===== config.mk =====
export PLATFORM = asap7
export DESIGN_NAME = rate_limit_sched
export DESIGN_NICKNAME = d
export VERILOG_FILES = /design/src/rtl/rate_limit_sched.sv
export SDC_FILE = /design/constraint.sdc
export NUM_CORES = 1
export LEC_CHECK = 0
export BUFFER_PORTS_ARGS = -buffer_cell BUFx2_ASAP7_75t_R
export CAP_MARGIN = 15
export CORE_MARGIN = 1.5
export CORE_UTILIZATION = 59
export CORNER = BC
export DETAILED_ROUTE_END_ITERATION = 7
export HOLD_SLACK_MARGIN = 15.0
export PLACE_DENSITY = 0.83
export SYNTH_ARGS = -nofsm -noshare
export SYNTH_HDL_FRONTEND = slang
export SYNTH_SLANG_ARGS = --single-unit

===== constraint.sdc =====
# times in ps, capacitances in fF
create_clock -name clk -period 552 [get_ports clk]
set_input_delay 55.2 -clock clk [delete_from_list [all_inputs] [get_ports clk]]
set_output_delay 55.2 -clock clk [all_outputs]
set_load 3 [all_outputs]

===== src/rtl/rate_limit_sched.sv =====
`default_nettype none
// ============================================================================
// Module  : rate_limit_sched
// Brief   : Token-bucket round-robin scheduler for one rate-limited egress slot.
// Revision: 1.0
// ============================================================================
module rate_limit_sched #(
  parameter int R          = 4,
  parameter int CW         = 5,
  parameter int DEF_PERIOD = 15,
  parameter int DEF_INC    = 13,
  parameter int DEF_MAX    = 16
) (
  input  logic          clk,
  input  logic          rst_n,
  input  logic          en,
  input  logic [R-1:0]  req,
  input  logic          out_ready,
  output logic [R-1:0]  gnt,
  input  logic          cfg_vld,
  input  logic [CW-1:0] cfg_period,
  input  logic [CW-1:0] cfg_inc,
  input  logic [CW-1:0] cfg_max,
  output logic          cfg_err_r,
  output logic [CW-1:0] credit_r,
  output logic          running_r
);

  localparam int c_PW = (R > 1) ? $clog2(R) : 1;

  typedef enum logic [0:0] {
    c_OFF = 1'b0,
    c_RUN = 1'b1
  } state_t;

  state_t          r_state;
  state_t          w_state_nxt;
  logic [CW-1:0]   r_cnt;
  logic [c_PW-1:0] r_ptr;
  logic [CW-1:0]   r_period;
  logic [CW-1:0]   r_inc;
  logic [CW-1:0]   r_max;

  logic            w_run;
  logic            w_cfg_ok;
  logic            w_cfg_err;
  logic            w_g;
  logic            w_found;
  logic [c_PW-1:0] w_win_idx;
  logic [c_PW-1:0] w_ptr_nxt;
  logic            w_refill;
  logic [CW:0]     w_sum;
  logic [CW-1:0]   w_credit_nxt;

  function automatic logic [c_PW-1:0] wrap_idx(input logic [c_PW-1:0] base, input int off);
    int s;
    s = int'(base) + off;
    if (s >= R) s = s - R;
    return c_PW'(s);
  endfunction

  assign w_run     = (r_state == c_RUN);
  assign running_r = w_run;

  // A write on the OFF->RUN edge still counts as an OFF write.
  assign w_cfg_ok  = cfg_vld && (r_state == c_OFF) && (cfg_period != '0) && (cfg_max != '0);
  assign w_cfg_err = cfg_vld && !w_cfg_ok;

  assign w_g = w_run && (|req) && out_ready && (credit_r != '0);

  always_comb begin
    w_found   = 1'b0;
    w_win_idx = '0;
    for (int i = 0; i < R; i++) begin
      if (!w_found && req[wrap_idx(r_ptr, i)]) begin
        w_found   = 1'b1;
        w_win_idx = wrap_idx(r_ptr, i);
      end
    end
  end

  always_comb begin
    gnt = '0;
    if (w_g) gnt[w_win_idx] = 1'b1;
  end

  assign w_ptr_nxt = (w_win_idx == c_PW'(R - 1)) ? '0 : w_win_idx + 1'b1;

  assign w_refill = (r_cnt == r_period - 1'b1);

  // Grant and refill are netted in CW+1 bits before saturating at max.
  assign w_sum = {1'b0, credit_r} - {{CW{1'b0}}, w_g}
               + (w_refill ? {1'b0, r_inc} : {(CW+1){1'b0}});
  assign w_credit_nxt = (w_sum > {1'b0, r_max}) ? r_max : w_sum[CW-1:0];

  always_ff @(posedge clk or negedge rst_n) begin
    if (!rst_n) r_state <= c_OFF;
    else        r_state <= w_state_nxt;
  end

  always_comb begin
    w_state_nxt = r_state;
    case (r_state)
      c_OFF:   if (en)  w_state_nxt = c_RUN;
      c_RUN:   if (!en) w_state_nxt = c_OFF;
      default: w_state_nxt = c_OFF;
    endcase
  end

  always_ff @(posedge clk or negedge rst_n) begin
    if (!rst_n) begin
      credit_r  <= CW'(DEF_MAX);
      r_cnt     <= '0;
      r_ptr     <= '0;
      r_period  <= CW'(DEF_PERIOD);
      r_inc     <= CW'(DEF_INC);
      r_max     <= CW'(DEF_MAX);
      cfg_err_r <= 1'b0;
    end else begin
      cfg_err_r <= w_cfg_err;
      if (w_cfg_ok) begin
        r_period <= cfg_period;
        r_inc    <= cfg_inc;
        r_max    <= cfg_max;
      end
      if (!w_run) begin
        if (en) begin
          credit_r <= w_cfg_ok ? cfg_max : r_max;
          r_cnt    <= '0;
        end
      end else begin
        r_cnt    <= w_refill ? '0 : r_cnt + 1'b1;
        credit_r <= w_credit_nxt;
        if (w_g) r_ptr <= w_ptr_nxt;
      end
    end
  end

endmodule
`default_nettype wire


# ---- Word-level counts from Yosys, hierarchy flattened
# Index checks and enable logic that the tools add are counted.
dict set report word_totals {
  latch_bits 0
  wordCells 87
  mem_bits_rw 0
  out_inout_bits 11
  in_bits 24
  memories 0
  rom_bits 0
  regBits 29
}
dict set report classes {
  reduce_logical 21
  n_bitwise 1
  addsub 12
  mul 0
  n_eq_ne 2
  shifts 0
  muxes 32
  magnitude_cmp 11
  div_mod_pow 0
}
# cell n
set op_table {}
lappend op_table {{$mux 5} 8}
lappend op_table {{$mux 2} 9}
lappend op_table {{$lt 2x3->1 const B} 5}
lappend op_table {{$reduce_bool 5->1} 3}
lappend op_table {{$logic_and 1x1->1} 11}
lappend op_table {{$ge 3x3->1 const B} 3}
lappend op_table {{$mux 1} 9}
lappend op_table {{$bmux 1 s2} 4}
lappend op_table {{$sub 2x1->2 const B} 4}
lappend op_table {{$add 2x2->3 const B} 2}
lappend op_table {{$add 6x5->6} 1}
lappend op_table {{$gt 6x5->1} 1}
lappend op_table {{$sub 5x1->6} 1}
lappend op_table {{$add 5x1->5 const B} 1}
lappend op_table {{$eq 5x5->1} 1}
lappend op_table {{$sub 5x1->5 const B} 1}
lappend op_table {{$logic_not 1->1} 4}
lappend op_table {{$mux 4} 1}
lappend op_table {{$reduce_or 4->1} 1}
lappend op_table {{$add 2x1->3 const B} 1}
lappend op_table {{$ge 2x3->1 const B} 1}
lappend op_table {{$add 2x1->2 const B} 1}
lappend op_table {{$demux 1 s2} 1}
lappend op_table {{$eq 2x2->1 const B} 1}
lappend op_table {{other kinds (4)} 4}

# ---- Longest topological paths before layout
# Gate-level depths: netlist of the first run.
dict set report logic_depth {
  depth_word 19
  depth_mapped 18
  mapped_depth_nobuf 15
}

# ---- Worst setup path before layout of the first run
# No wires, ideal clock.
dict set report synth_path {
  kind {register to register}
  start {register r_period[2]}
  end {register credit_r[0]}
  setup_ps 14.8
  stages_incl_launch_ff 17
  arrival_time_ps 412.0
  path_buffers 1
  path_slack_ps 125.3
  required_ps 537.2
  path_cell_list {DFFASRHQNx1 -> NAND3x1 -> XNOR2x1 -> AO21x1 -> BUFx6f -> AND4x1 -> XNOR2x2 -> NAND2x1 -> FAx1 -> INVx1 -> FAx1 -> XNOR2x2 -> XNOR2x2 -> XOR2x2 -> AO221x1 -> AO221x1 -> OA211x2}
}
dict set report synth_between {
  elab_chain_cells 7
}
# element line_no
set synth_rtl {}
lappend synth_rtl {{start, declared} 40} ;# logic [CW-1:0] r_period;
lappend synth_rtl {{start signal, assigned} 115} ;# r_period <= CW'(DEF_PERIOD);
lappend synth_rtl {{start signal, assigned} 122} ;# r_period <= cfg_period;
lappend synth_rtl {{$sub 5x1->5 (*)} 89} ;# assign w_refill = (r_cnt == r_period - 1'b1);
lappend synth_rtl {{$eq 5x5->1 (*)} 89}
lappend synth_rtl {{$mux 5 (*)} 93} ;# + (w_refill ? {1'b0, r_inc} : {(CW+1){1'b0}});
lappend synth_rtl {{$add 6x5->6 (*)} 93}
lappend synth_rtl {{$gt 6x5->1} 94} ;# assign w_credit_nxt = (w_sum > {1'b0, r_max}) ? r_max : w_sum[CW-1:0];
lappend synth_rtl {{$mux 5 (*)} 94}
lappend synth_rtl {{$mux 5 (*)} 126} ;# if (!w_run) begin
lappend synth_rtl {{end signal, assigned} 112} ;# credit_r <= CW'(DEF_MAX);
lappend synth_rtl {{end signal, assigned} 128} ;# credit_r <= w_cfg_ok ? cfg_max : r_max;
lappend synth_rtl {{end signal, assigned} 133} ;# credit_r <= w_credit_nxt;
lappend synth_rtl {{end, declared} 25} ;# output logic [CW-1:0] credit_r,
# Mark *: on every way between the ends. The rest lies on a longest branch, timed or not.
# A chain may end at the register's enable or synchronous reset.

# ---- Worst setup path in the final report of the first run
dict set report layout_path {
  start {register r_period[2]}
  end {register credit_r[1]}
}
# Same word-level chain as after synthesis.

==> flow_summary_export.csv, run 1 <==
group,metric,value,unit
clock_tree,cts_setup_buffers,0,
sta,final_setup_margin,90.93,ps
grt,gr-total-overflow,0,
worst_setup_path,worst-endpoint-required,576,ps
clock_tree,clk_path_buf_depth,2,
sta,unrepaired_setup_endpoints_after_global_routing,"no",
grt,wire_length_of_the_first_global_routing_pass,1194,um
worst_setup_path,critical-path-top-delay-family,"simple AND/OR/NAND/NOR gates",
route,remaining_drc_errors,0,
route,drt_pre_antenna_iters,4,
synth,ys_seq_elements,29,
placement,dpl_worst_slack,101.6,ps
die,initial_core_util,61.51,%
synth,synth_top_flop_cell,"DFFASRHQNx1",
run,max_cap_violations,0,
die,chipWidth,10.83,um
clock_tree,hold_buffers,0,
worst_setup_path,crit_path_max_fanout,14,
route,drt-wirelength-per-cell,1.940,um
cells_and_area,post_route_cells_drive_above_1_share,35.15,%
placement,gpl.final_weighted_congestion,0.5601,
sta,max-slew-margin-rel,65.76,%
synth,synth_area,36.16,sq um
sta,timing_hold_violations_final,0,
worst_setup_path,cp_num_buf_inv,1,
sta,worst-slew-pin-transition,109.6,ps
clock_tree,cts_tree,"built",
clock_tree,clock_tree.root_cell,"BUFx2",
sta,timing.fmax,2169,MHz
worst_setup_path,r2r_end,"credit_r[1]$_DFFE_PN0P_",
pwr,vdd_drop_max,0.003066,V
die,fp.coreArea,58.79,sq um
route,postRouteAntennaNets,0,
die,i_o_pins,35,
die,die_area,117.2,sq um
grt,grt_start_max_net_pins,30,
worst_setup_path,critical_path_end_type,"flop",
grt,first_global_vias,2526,
cells_and_area,final_util,70.19,%
clock_tree,cts_made_buffers,5,
pwr,cellLeakagePower,21.74,nW
route,drt_wl_total,749,um
synth,synth-seq-area-share,30.40,%
synth,synthCells,272,
sta,min_period,461.1,ps
run_status,outcome,"finished clean",
pwr,power-per-cell-area,13430,nW/um^2
worst_setup_path,slowest_stage,"DFFASRHQNx1",
worst_setup_path,r2r_start,"r_period[2]$_DFFE_PN1P_",
route,first_iter_violations,73,
grt,grt_use_total,8.034,%
die,rows,28,
clock_tree,post_cts.resized_instances,0,
worst_hold_path,min-delay-path-class,"input port to flop",
cells_and_area,antennaDiodeCount,0,
worst_setup_path,crit_chain,"NAND3x1 > XNOR2x1 > AO21x1 > AND4x1 > XNOR2x2 > NAND2x1 > FAx1 > INVx1 > AND3x1 > AND4x1 > OR4x1 > OA31x2 > XNOR2x1 > OA31x2 > OA211x2",
sta,post-route-period-util,83.53,%
die,die_height,10.83,um
worst_setup_path,cp_slowest_stage_delay,62,ps
synth,synthArstFlopShare,100.0,%
worst_setup_path,reg2reg_setup_slack,91,ps
route,route.detailed.vias_per_inst,7.415,
route,detailroute.via_count,2862,
grt,gr-usage-m3,15.15,%
worst_setup_path,critPathLaunchType,"flop",
placement,post-dp-hpwl,580.4,um
cells_and_area,n_fill_cell,303,
sta,setup_viol,0,
sta,fin_setup_tns,0,ps
clock_tree,clock_sink_count,29,
grt,grt.busiest_layer,"M2",
placement,placement.io_buffers,34,
cells_and_area,num-nets-final,355,
worst_setup_path,startpoint,"r_period[2]$_DFFE_PN1P_",
clock_tree,path_clk_slew,22,ps
clock_tree,source_to_sink_clock_delay_at_the_later_pin_of_the_worst_skew_pair,37,ps
worst_setup_path,ff2ff_path_depth,15,
sta,finalClockSkew,3.059,ps
worst_setup_path,path_depth,15,
synth,synthesis.yosys.warnings,1,
worst_setup_path,cp.arrival,485,ps
grt,global_route.usage.m2,19.02,%
cells_and_area,area_growth_syn_to_layout,14.11,%
grt,groute.layer.m4.usage,3.417,%
clock_tree,clock_tree.htree_level_count,2,
worst_setup_path,crit_path_end,"credit_r[1]$_DFFE_PN0P_",
sta,report.final.slew_viol_count,0,
synth,yosys.cell_types.count,44,
synth,synthesis.area_per_instance,0.1329,sq um
worst_setup_path,worst-setup-path-type,"flop to flop",
## synthesized netlist by cell type, drive strengths merged (7+ instances only)
library cell / n / share of area, %
AND2: 19 / 4.6
AND3: 13 / 3.2
AND4: 16 / 4.6
AO21: 20 / 4.9
BUF: 14 / 3.6
DFFASRHQN: 29 / 30
INV: 32 / 4.0
NAND2: 8 / 1.9
NOR2: 17 / 4.1
OA21: 7 / 2.0
OR2: 8 / 1.9
XNOR2: 15 / 6.8
## cells in the final DEF (no fill, tap or decap), types with 3 or more instances in the layout
master        n
AND2x2       19
AND3x1       12
AND4x1       15
AO21x1       19
AO221x1       5
AO22x1        3
AO32x1        5
AOI21x1       5
BUFx2        40
DFFASRHQNx1  29
INVx1        30
NAND2x1       8
NOR2x1       17
OA211x2       6
OA21x2        7
OA31x2        5
OA33x2        3
OAI21x1       6
OR2x2         8
OR3x1         4
OR4x1         5
OR5x1         5
TIEHIx1      29
XNOR2x1       4
XNOR2x2      11
## stage by stage
stage	total power, mW	std cells	hold slack, ps	instance area, sq um
after CTS	0.5500	386	25.90	41.26
final	0.5541	386	26.30	41.26
after detailed placement	0.4837	378	49.51	40.36
after global placement	0.4806	378	49.42	40.36
after global routing	0.5701	386	24.64	41.26
after floorplan	0.4618	300	29.41	37.38
## final cells by class
cell class	instances	area (sq um)	share of cell area, %
tap	56	1.633	3.958
clock buffer	8	0.9040	2.191
timing repair buffer	36	2.654	6.431
multi-input combinational	196	22.38	54.24
tie	29	1.268	3.074
inverter	32	1.429	3.463
sequential	29	10.99	26.64
## state kept, by name, summed over array words and instances, names as in the netlist
register,count
r_ptr,2
r_inc,5
credit_r,5
r_max,5
r_cnt,5
cfg_err_r,1
r_period,5
running_r,1
## layer usage
metal | part of all wire, % | wire (um)
M7 | 0 | 0
M6 | 0 | 0
M5 | 2.0 | 15
M4 | 16 | 118
M3 | 47 | 351
M2 | 35 | 262
## worst min-delay path by stage
stage / from / end / cells past startpoint
floorplan: rst_n / credit_r[4]$_DFFE_PN1P_ / 0
global placement: r_ptr[0]$_DFFE_PN0P_ / r_ptr[0]$_DFFE_PN0P_ / 1
detailed placement: r_ptr[0]$_DFFE_PN0P_ / r_ptr[0]$_DFFE_PN0P_ / 1
CTS: en / running_r$_DFF_PN0_ / 1
global route: en / running_r$_DFF_PN0_ / 1
finish: en / running_r$_DFF_PN0_ / 1
## power by group
group | internal [mW] | leakage [nW] | switching [mW]
Combinational | 0.173 | 17.7 | 0.185
Sequential | 0.0942 | 3.36 | 0.0344
Clock | 0.0388 | 0.718 | 0.0286
Total | 0.306 | 21.7 | 0.248
## kinds of logic (layout without fill, tap and decap cells)
| kind of cell | after synthesis | count (layout) | synth area share (%) |
|---|---|---|---|
| AO/OA/AOI/OAI | 72 | 72 | 24.72 |
| buffers and inverters | 46 | 76 | 7.581 |
| adder cells (fa/ha/maj) | 3 | 3 | 1.492 |
| other | 1 | 29 | 0.1210 |
| XOR/XNOR | 19 | 19 | 8.669 |
| AND/OR/NAND/NOR | 102 | 102 | 27.02 |
| flip-flops | 29 | 29 | 30.40 |
(Power assumes the default switching activity.)
==> inputs of run 2 (changes only) <==
--- a/config.mk
+++ b/config.mk
@@ -5,14 +5,15 @@
 export SDC_FILE = /design/constraint.sdc
 export NUM_CORES = 1
 export LEC_CHECK = 0
+export ABC_AREA = 1
 export BUFFER_PORTS_ARGS = -buffer_cell BUFx2_ASAP7_75t_R
 export CAP_MARGIN = 15
 export CORE_MARGIN = 1.5
-export CORE_UTILIZATION = 59
+export CORE_UTILIZATION = 53
 export CORNER = BC
 export DETAILED_ROUTE_END_ITERATION = 7
 export HOLD_SLACK_MARGIN = 15.0
-export PLACE_DENSITY = 0.83
+export PLACE_DENSITY = 0.79
 export SYNTH_ARGS = -nofsm -noshare
 export SYNTH_HDL_FRONTEND = slang
 export SYNTH_SLANG_ARGS = --single-unit
==> constraint.sdc (replaced) <==
# times in ps, capacitances in fF
create_clock -name clk -period 420 [get_ports clk]
set_input_delay 42 -clock clk [delete_from_list [all_inputs] [get_ports clk]]
set_output_delay 42 -clock clk [all_outputs]
set_load 3 [all_outputs]
==> flow_summary_export.csv, run 2 <==
group,metric,value,unit
run_status,outcome,"finished clean",
worst_setup_path,worst-setup-path-type,"flop to flop",
synth,netlist.top_cell.by_area,"DFFASRHQNx1",
placement,gpl.final_weighted_congestion,0.5584,
cells_and_area,post_route_cells_drive_above_1_share,30.69,%
route,detailroute.via_count,2676,
clock_tree,path_clk_slew,21,ps
die,chipWidth,11.23,um
synth,synthDominantCellAreaShare,30.64,%
route,remaining_drc_errors,0,
cells_and_area,stdcell_area,43.58,sq um
worst_setup_path,cp_slowest_stage_delay,50,ps
synth,synth_top_flop_cell,"DFFASRHQNx1",
worst_setup_path,reg2reg_setup_slack,16,ps
synth,ys_seq_elements,29,
route,detailroute.wirelength.m4,66,um
worst_setup_path,worst_path_most_repeated_cell,"OAI21x1",
sta,timing_hold_violations_final,0,
route,highest_layer,"M5",
route,drt_pre_antenna_iters,2,
clock_tree,clock_sink_count,29,
synth,yosys.cell_types.count,35,
synth,synthArstFlopShare,100.0,%
worst_setup_path,slowest_stage,"DFFASRHQNx1",
sta,setup_viol,0,
synth,synth_fa_ha_area_share,1.138,%
route,drt_wl_total,673,um
worst_hold_path,hold_path_end,"r_period[4]$_DFFE_PN0P_",
placement,placement.io_buffers,34,
synth,synthesis.area_per_instance,0.1229,sq um
worst_hold_path,hold-path-cell-count,2,
grt,grt_start_max_net_pins,32,
clock_tree,clk_path_buf_depth,2,
die,die_area,126.1,sq um
route,routed-wl-m3,337,um
cells_and_area,antennaDiodeCount,0,
synth,synth_simple_gate_area_share,28.77,%
worst_setup_path,cp.arrival,428,ps
sta,report.final.slew_viol_count,0,
die,die_height,11.23,um
worst_setup_path,crit_path_max_fanout,5,
synth,synthCells,292,
cells_and_area,final_util,65.55,%
sta,post-route-period-util,96.15,%
synth,synth_area_leaders,"DFFASRHQNx1 (31%), OAI21x1 (8.5%), NOR2x1 (8.0%), NAND2x1 (7.1%), INVx1 (6.7%)",
route,wl_m2,249,um
synth,synth-seq-area-share,30.64,%
pwr,overall_power,826.3,uW
sta,min_period,403.8,ps
cells_and_area,finish.cell_count_without_fillers,438,
sta,worst-slew-pin-transition,187.7,ps
die,i_o_pins,35,
cells_and_area,num-nets-final,403,
worst_hold_path,min-delay-path-class,"input port to flop",
die,fp.coreArea,66.48,sq um
synth,synth_most_common_cell,"INVx1",
worst_setup_path,worst-endpoint-required,444,ps
sta,unrepaired_setup_endpoints_after_global_routing,"no",
worst_setup_path,r2r_start,"r_period[2]$_DFFE_PN1P_",
pwr,vdd_drop_max,0.003793,V
sta,timing.fmax,2476,MHz
placement,dpl_worst_slack,-9.281,ps
worst_setup_path,critPathLaunchType,"flop",
clock_tree,cts_made_buffers,5,
clock_tree,clock_tree.htree_level_count,2,
grt,first_global_vias,2520,
placement,post-dp-hpwl,551.8,um
die,rows,30,
worst_hold_path,hold_start,"cfg_period[4]",
synth,synth-compound-area-share,24.42,%
cells_and_area,area_growth_syn_to_layout,21.46,%
route,postRouteAntennaNets,0,
grt,wire_length_of_the_first_global_routing_pass,1132,um
worst_setup_path,ff2ff_path_depth,19,
sta,finalClockSkew,3.723,ps
route,drt-wirelength-per-cell,1.537,um
sta,max-slew-margin-rel,41.34,%
die,initial_core_util,53.97,%
synth,main_combinational_cell_family_by_area_after_synthesis,"simple AND/OR/NAND/NOR gates",
cells_and_area,most-common-layout-cells,"INVx1 (55), BUFx2 (47), NOR2x1 (33)",
clock_tree,source_to_sink_clock_delay_at_the_later_pin_of_the_worst_skew_pair,38,ps
clock_tree,cts_tree,"built",
synth,synth_area,35.88,sq um
cells_and_area,most_common_cell_after_layout_fill_and_taps_aside,"INVx1",
placement,post_dp_cell_area,41.35,sq um
synth,synthesis.yosys.warnings,1,
grt,grt_use_total,6.897,%
grt,gr-total-overflow,0,
synth,synthXorXnorAreaFrac,5.486,%
pwr,cellLeakagePower,22.58,nW
pwr,power-per-cell-area,18960,nW/um^2
worst_setup_path,crit_chain,"BUFx3 > NAND3x2 > NOR2x2 > XOR2x2 > NOR2x2 > NAND2x2 > NOR2x1 > XOR2x2 > NAND2x1 > FAx1 > INVx1 > FAx1 > BUFx3 > AOI22x1 > AOI21x1 > OAI21x1 > OAI21x1 > AND2x2 > OAI21x1",
clock_tree,clock_tree.root_cell,"BUFx2",
worst_setup_path,critical_path_end_type,"flop",
route,first_iter_violations,23,
placement,numPlacedInstances,415,
route,route.detailed.vias_per_inst,6.110,
worst_setup_path,r2r_end,"credit_r[0]$_DFFE_PN0P_",
sta,final_setup_margin,16.17,ps
synth,synth.cells.most_frequent,"INVx1 (55), NOR2x1 (33), DFFASRHQNx1 (29), NAND2x1 (29), OAI21x1 (26)",
run,max_cap_violations,0,
-- run 2: cell types whose count changed in the layout (fill, tap and decap cells not counted), moves of 9 or more --
| cell | before | now |
|---|---|---|
| NAND2x1 | 8 | 29 |
| AOI21x1 | 5 | 14 |
| OAI21x1 | 6 | 26 |
| BUFx3 | 2 | 11 |
| XNOR2x2 | 11 | 0 |
| AND4x1 | 15 | 0 |
| AND3x1 | 12 | 2 |
| INVx1 | 30 | 55 |
| NOR2x1 | 17 | 33 |
-- run 2: repair_timing --
action	CTS	global route
endpoints found under the hold margin	6	2
setup buffers	1	6
hold buffers	6	2
setup endpoints to repair	4	5
gates resized for setup	0	2
pin swaps	1	5
-- run 2: worst max-delay path, delay by kind of cell, from the launching register on --
| kind | cells | cell delay (ps) |
|---|---|---|
| buf+inv | 3 | 52 |
| simple gates | 7 | 98 |
| compound gates | 5 | 70 |
| flops | 1 | 50 |
| fa+ha+maj | 2 | 58 |
| xor+xnor | 2 | 59 |
-- run 2: layer usage --
| metal | global-route usage, % | vias up |
|---|---|---|
| M6 | 0 | 0 |
| M4 | 2.473 | 22 |
| M1 | - | 1061 |
| M5 | 2.058 | 0 |
| M7 | 0 | - |
| M2 | 15.49 | 1446 |
| M3 | 13.61 | 147 |
-- run 2: area by class of cell --
class | instances | area (sq um)
multi-input cells | 195 | 21.46
clock inverters | 1 | 0.08748
well taps | 60 | 1.750
flip-flops and latches | 29 | 10.99
fillers | 363 | 22.91
repair buffers | 55 | 4.316
clock buffers | 7 | 0.8311
inverters | 62 | 2.872
tie cells | 29 | 1.268
-- run 2: worst max-delay path by stage --
stage                                         end                     from  cells past startpoint
final                     credit_r[0]$_DFFE_PN0P_  r_period[2]$_DFFE_PN1P_                     19
after CTS                 credit_r[0]$_DFFE_PN0P_  r_period[2]$_DFFE_PN1P_                     20
after global routing      credit_r[0]$_DFFE_PN0P_  r_period[1]$_DFFE_PN1P_                     19
after global placement    credit_r[0]$_DFFE_PN0P_  r_period[2]$_DFFE_PN1P_                     19
after floorplan           credit_r[0]$_DFFE_PN0P_  r_period[2]$_DFFE_PN1P_                     19
after detailed placement  credit_r[0]$_DFFE_PN0P_  r_period[2]$_DFFE_PN1P_                     19
-- run 2: per-stage QoR --
| step | TNS (ps) | hold WS [ps] |
|---|---|---|
| final | 0 | 18.08 |
| after global routing | 0 | 15.21 |
| after CTS | 0 | 15.08 |
| after detailed placement | -28.60 | 46.33 |
| after global placement | 0 | 46.28 |
| after floorplan | 0 | 16.21 |
-- run 2: cells by family after synthesis --
logic type / Yosys count
simple gates: 102
compound gates: 79
fa+ha+maj: 2
flops: 29
other cells: 1
xor+xnor: 12
buf+inv: 67
-- run 2: where the power goes --
| part | internal [mW] | switching, mW |
|---|---|---|
| clock | 0.0495 | 0.0394 |
| sequential | 0.121 | 0.0273 |
| combinational | 0.240 | 0.350 |
| total | 0.410 | 0.416 |
==> inputs of run 3 (changes only) <==
--- a/config.mk
+++ b/config.mk
@@ -6,12 +6,12 @@
 export NUM_CORES = 1
 export LEC_CHECK = 0
 export ABC_AREA = 1
-export BUFFER_PORTS_ARGS = -buffer_cell BUFx2_ASAP7_75t_R
 export CAP_MARGIN = 15
 export CORE_MARGIN = 1.5
-export CORE_UTILIZATION = 53
+export CORE_UTILIZATION = 57
 export CORNER = BC
 export DETAILED_ROUTE_END_ITERATION = 7
+export DONT_BUFFER_PORTS = 1
 export HOLD_SLACK_MARGIN = 15.0
 export PLACE_DENSITY = 0.79
 export SYNTH_ARGS = -nofsm -noshare
==> constraint.sdc (replaced) <==
# times in ps, capacitances in fF
create_clock -name clk -period 420 [get_ports clk]
set_input_delay 42 -clock clk [delete_from_list [all_inputs] [get_ports clk]]
set_output_delay 42 -clock clk [all_outputs]
set_load 5 [all_outputs]
==> flow_summary_export.csv, run 3 (synthesized netlist as in run 2, its figures left out) <==
group,metric,value,unit
run_status,outcome,"finished clean",
die,rows,28,
sta,timing_hold_violations_final,0,
run,max_cap_violations,0,
grt,grt_start_max_net_pins,32,
sta,post-route-period-util,95.97,%
sta,setup_viol,0,
clock_tree,clock_tree.htree_level_count,2,
cells_and_area,final_util,70.47,%
grt,gr-usage-m3,12.94,%
clock_tree,path_clk_slew,23,ps
clock_tree,post_cts.resized_instances,0,
sta,worst-slew-pin-transition,189.7,ps
route,drt-wirelength-per-cell,1.620,um
clock_tree,cts_made_buffers,5,
grt,global_route.usage.m2,16.23,%
worst_setup_path,worst-endpoint-required,445,ps
worst_setup_path,worst-setup-path-type,"flop to flop",
placement,gpl.final_weighted_congestion,0.5545,
grt,grt_use_total,6.926,%
placement,post_dp_cell_area,39.19,sq um
sta,timing.fmax,2481,MHz
pwr,cellLeakagePower,21.45,nW
clock_tree,clock_sink_count,29,
placement,post-dp-hpwl,544.8,um
placement,placement.io_buffers,0,
die,die_height,10.93,um
die,die_area,119.6,sq um
sta,min_period,403.1,ps
route,route.detailed.vias_per_inst,6.074,
clock_tree,cts_tree,"built",
clock_tree,clock_tree.root_cell,"BUFx2",
route,drt_pre_antenna_iters,4,
sta,unrepaired_setup_endpoints_after_global_routing,"no",
cells_and_area,post_route_cells_drive_above_1_share,27.62,%
cells_and_area,multi_input_comb_area,21.46,sq um
route,drt_wl_total,677,um
sta,finalClockSkew,3.037,ps
clock_tree,clk_path_buf_depth,2,
cells_and_area,area_growth_syn_to_layout,17.07,%
cells_and_area,n_fill_cell,315,
worst_hold_path,min-delay-path-class,"input port to flop",
cells_and_area,most_common_cell_after_layout_fill_and_taps_aside,"INVx1",
route,first_iter_violations,64,
route,remaining_drc_errors,0,
die,initial_core_util,60.20,%
worst_hold_path,hold-path-cell-count,3,
worst_setup_path,crit_path_max_fanout,5,
cells_and_area,num-nets-final,387,
route,postRouteAntennaNets,0,
die,chipWidth,10.93,um
sta,report.final.slew_viol_count,0,
route,detailroute.via_count,2539,
cells_and_area,sequential_cell_area,10.99,sq um
cells_and_area,stdcell_area,42.01,sq um
clock_tree,source_to_sink_clock_delay_at_the_later_pin_of_the_worst_skew_pair,38,ps
grt,grt.busiest_layer,"M2",
die,i_o_pins,35,
worst_setup_path,cp.arrival,428,ps
worst_setup_path,critPathLaunchType,"flop",
grt,first_global_vias,2352,
worst_setup_path,critical_path_end_type,"flop",
cells_and_area,most-common-layout-cells,"INVx1 (55), NOR2x1 (33), NAND2x1 (29), DFFASRHQNx1 (29), TIEHIx1 (29)",
die,fp.coreArea,59.60,sq um
grt,gr-total-overflow,0,
pwr,vdd_drop_max,0.003892,V
pwr,overall_power,799.5,uW
sta,final.hold.worst_slack,16.47,ps
cells_and_area,antennaDiodeCount,0,
grt,wire_length_of_the_first_global_routing_pass,1096,um
pwr,power-per-cell-area,19030,nW/um^2
worst_setup_path,ff2ff_path_depth,19,
grt,groute.layer.m4.usage,2.379,%
sta,max-slew-margin-rel,40.72,%
## run 3: area by class of cell
| type | count | share of cell area [%] |
|---|---|---|
| Timing Repair Buffer | 39 | 7.324 |
| Sequential cell | 29 | 26.17 |
| Clock inverter | 2 | 0.3818 |
| Clock buffer | 6 | 1.284 |
| Tie cell | 29 | 3.020 |
| Tap cell | 56 | 3.888 |
| Inverter | 62 | 6.838 |
| Multi-Input combinational cell | 195 | 51.09 |
## run 3: stage by stage
stage / TNS [ps] / setup slack (ps) / std cells
5_1_grt: 0 / 0.6450 / 418
4_1_cts: 0 / 4.727 / 407
3_5_place_dp: -23.53 / -7.360 / 382
3_3_place_gp: 0 / 0.9154 / 382
2_1_floorplan: 0 / 8.263 / 320
6_report: 0 / 16.92 / 418
## run 3: path summary, 6_finish.rpt
kind | from | endpoint | slack (ps)
max in group asynchronous | rst_n | r_max[4]$_DFF_PN1_ | 352
setup reg to reg | r_period[1]$_DFFE_PN1P_ | credit_r[0]$_DFFE_PN0P_ | 17
setup / recovery | r_period[1]$_DFFE_PN1P_ | credit_r[0]$_DFFE_PN0P_ | 17
hold reg to reg | r_ptr[1]$_DFFE_PN0P_ | r_ptr[1]$_DFFE_PN0P_ | 47
min in group asynchronous | rst_n | r_cnt[0]$_DFFE_PN0P_ | 18
hold / removal | cfg_period[0] | r_period[0]$_DFFE_PN1P_ | 16
## run 3: layer usage
| metal | wire (um) | vias to the layer above | part of all wire, % |
|---|---|---|---|
| M7 | 0 | - | 0 |
| M2 | 248 | 1365 | 37 |
| M1 | - | 1028 | - |
| M6 | 0 | 0 | 0 |
| M4 | 88 | 15 | 13 |
| M5 | 22 | 0 | 3.2 |
| M3 | 317 | 131 | 47 |
## run 3: power breakdown
group          internal (mW)  switching (mW)  total [mW]
sequential             0.121          0.0294       0.150
clock                 0.0294          0.0401      0.0695
combinational          0.231           0.349       0.580
## run 3: critical path, cell delays in order, from the launching register on
cell	delay, ps
DFFASRHQNx1	46
BUFx3	24
NAND3x2	17
NOR2x2	11
XOR2x2	30
NOR2x2	14
NAND2x2	14
NOR2x1	13
XOR2x2	30
NAND2x1	9
FAx1	20
INVx1	13
FAx1	35
BUFx3	19
AOI22x1	13
AOI21x1	12
OAI21x1	16
OAI21x1	19
AND2x2	23
OAI21x1	8
## run 3: what timing repair did
action	4_1_cts	5_1_grt
setup endpoints to repair	4	4
setup buffers	1	4
hold endpoints to repair	40	7
hold buffers	16	7
pin swaps	1	2
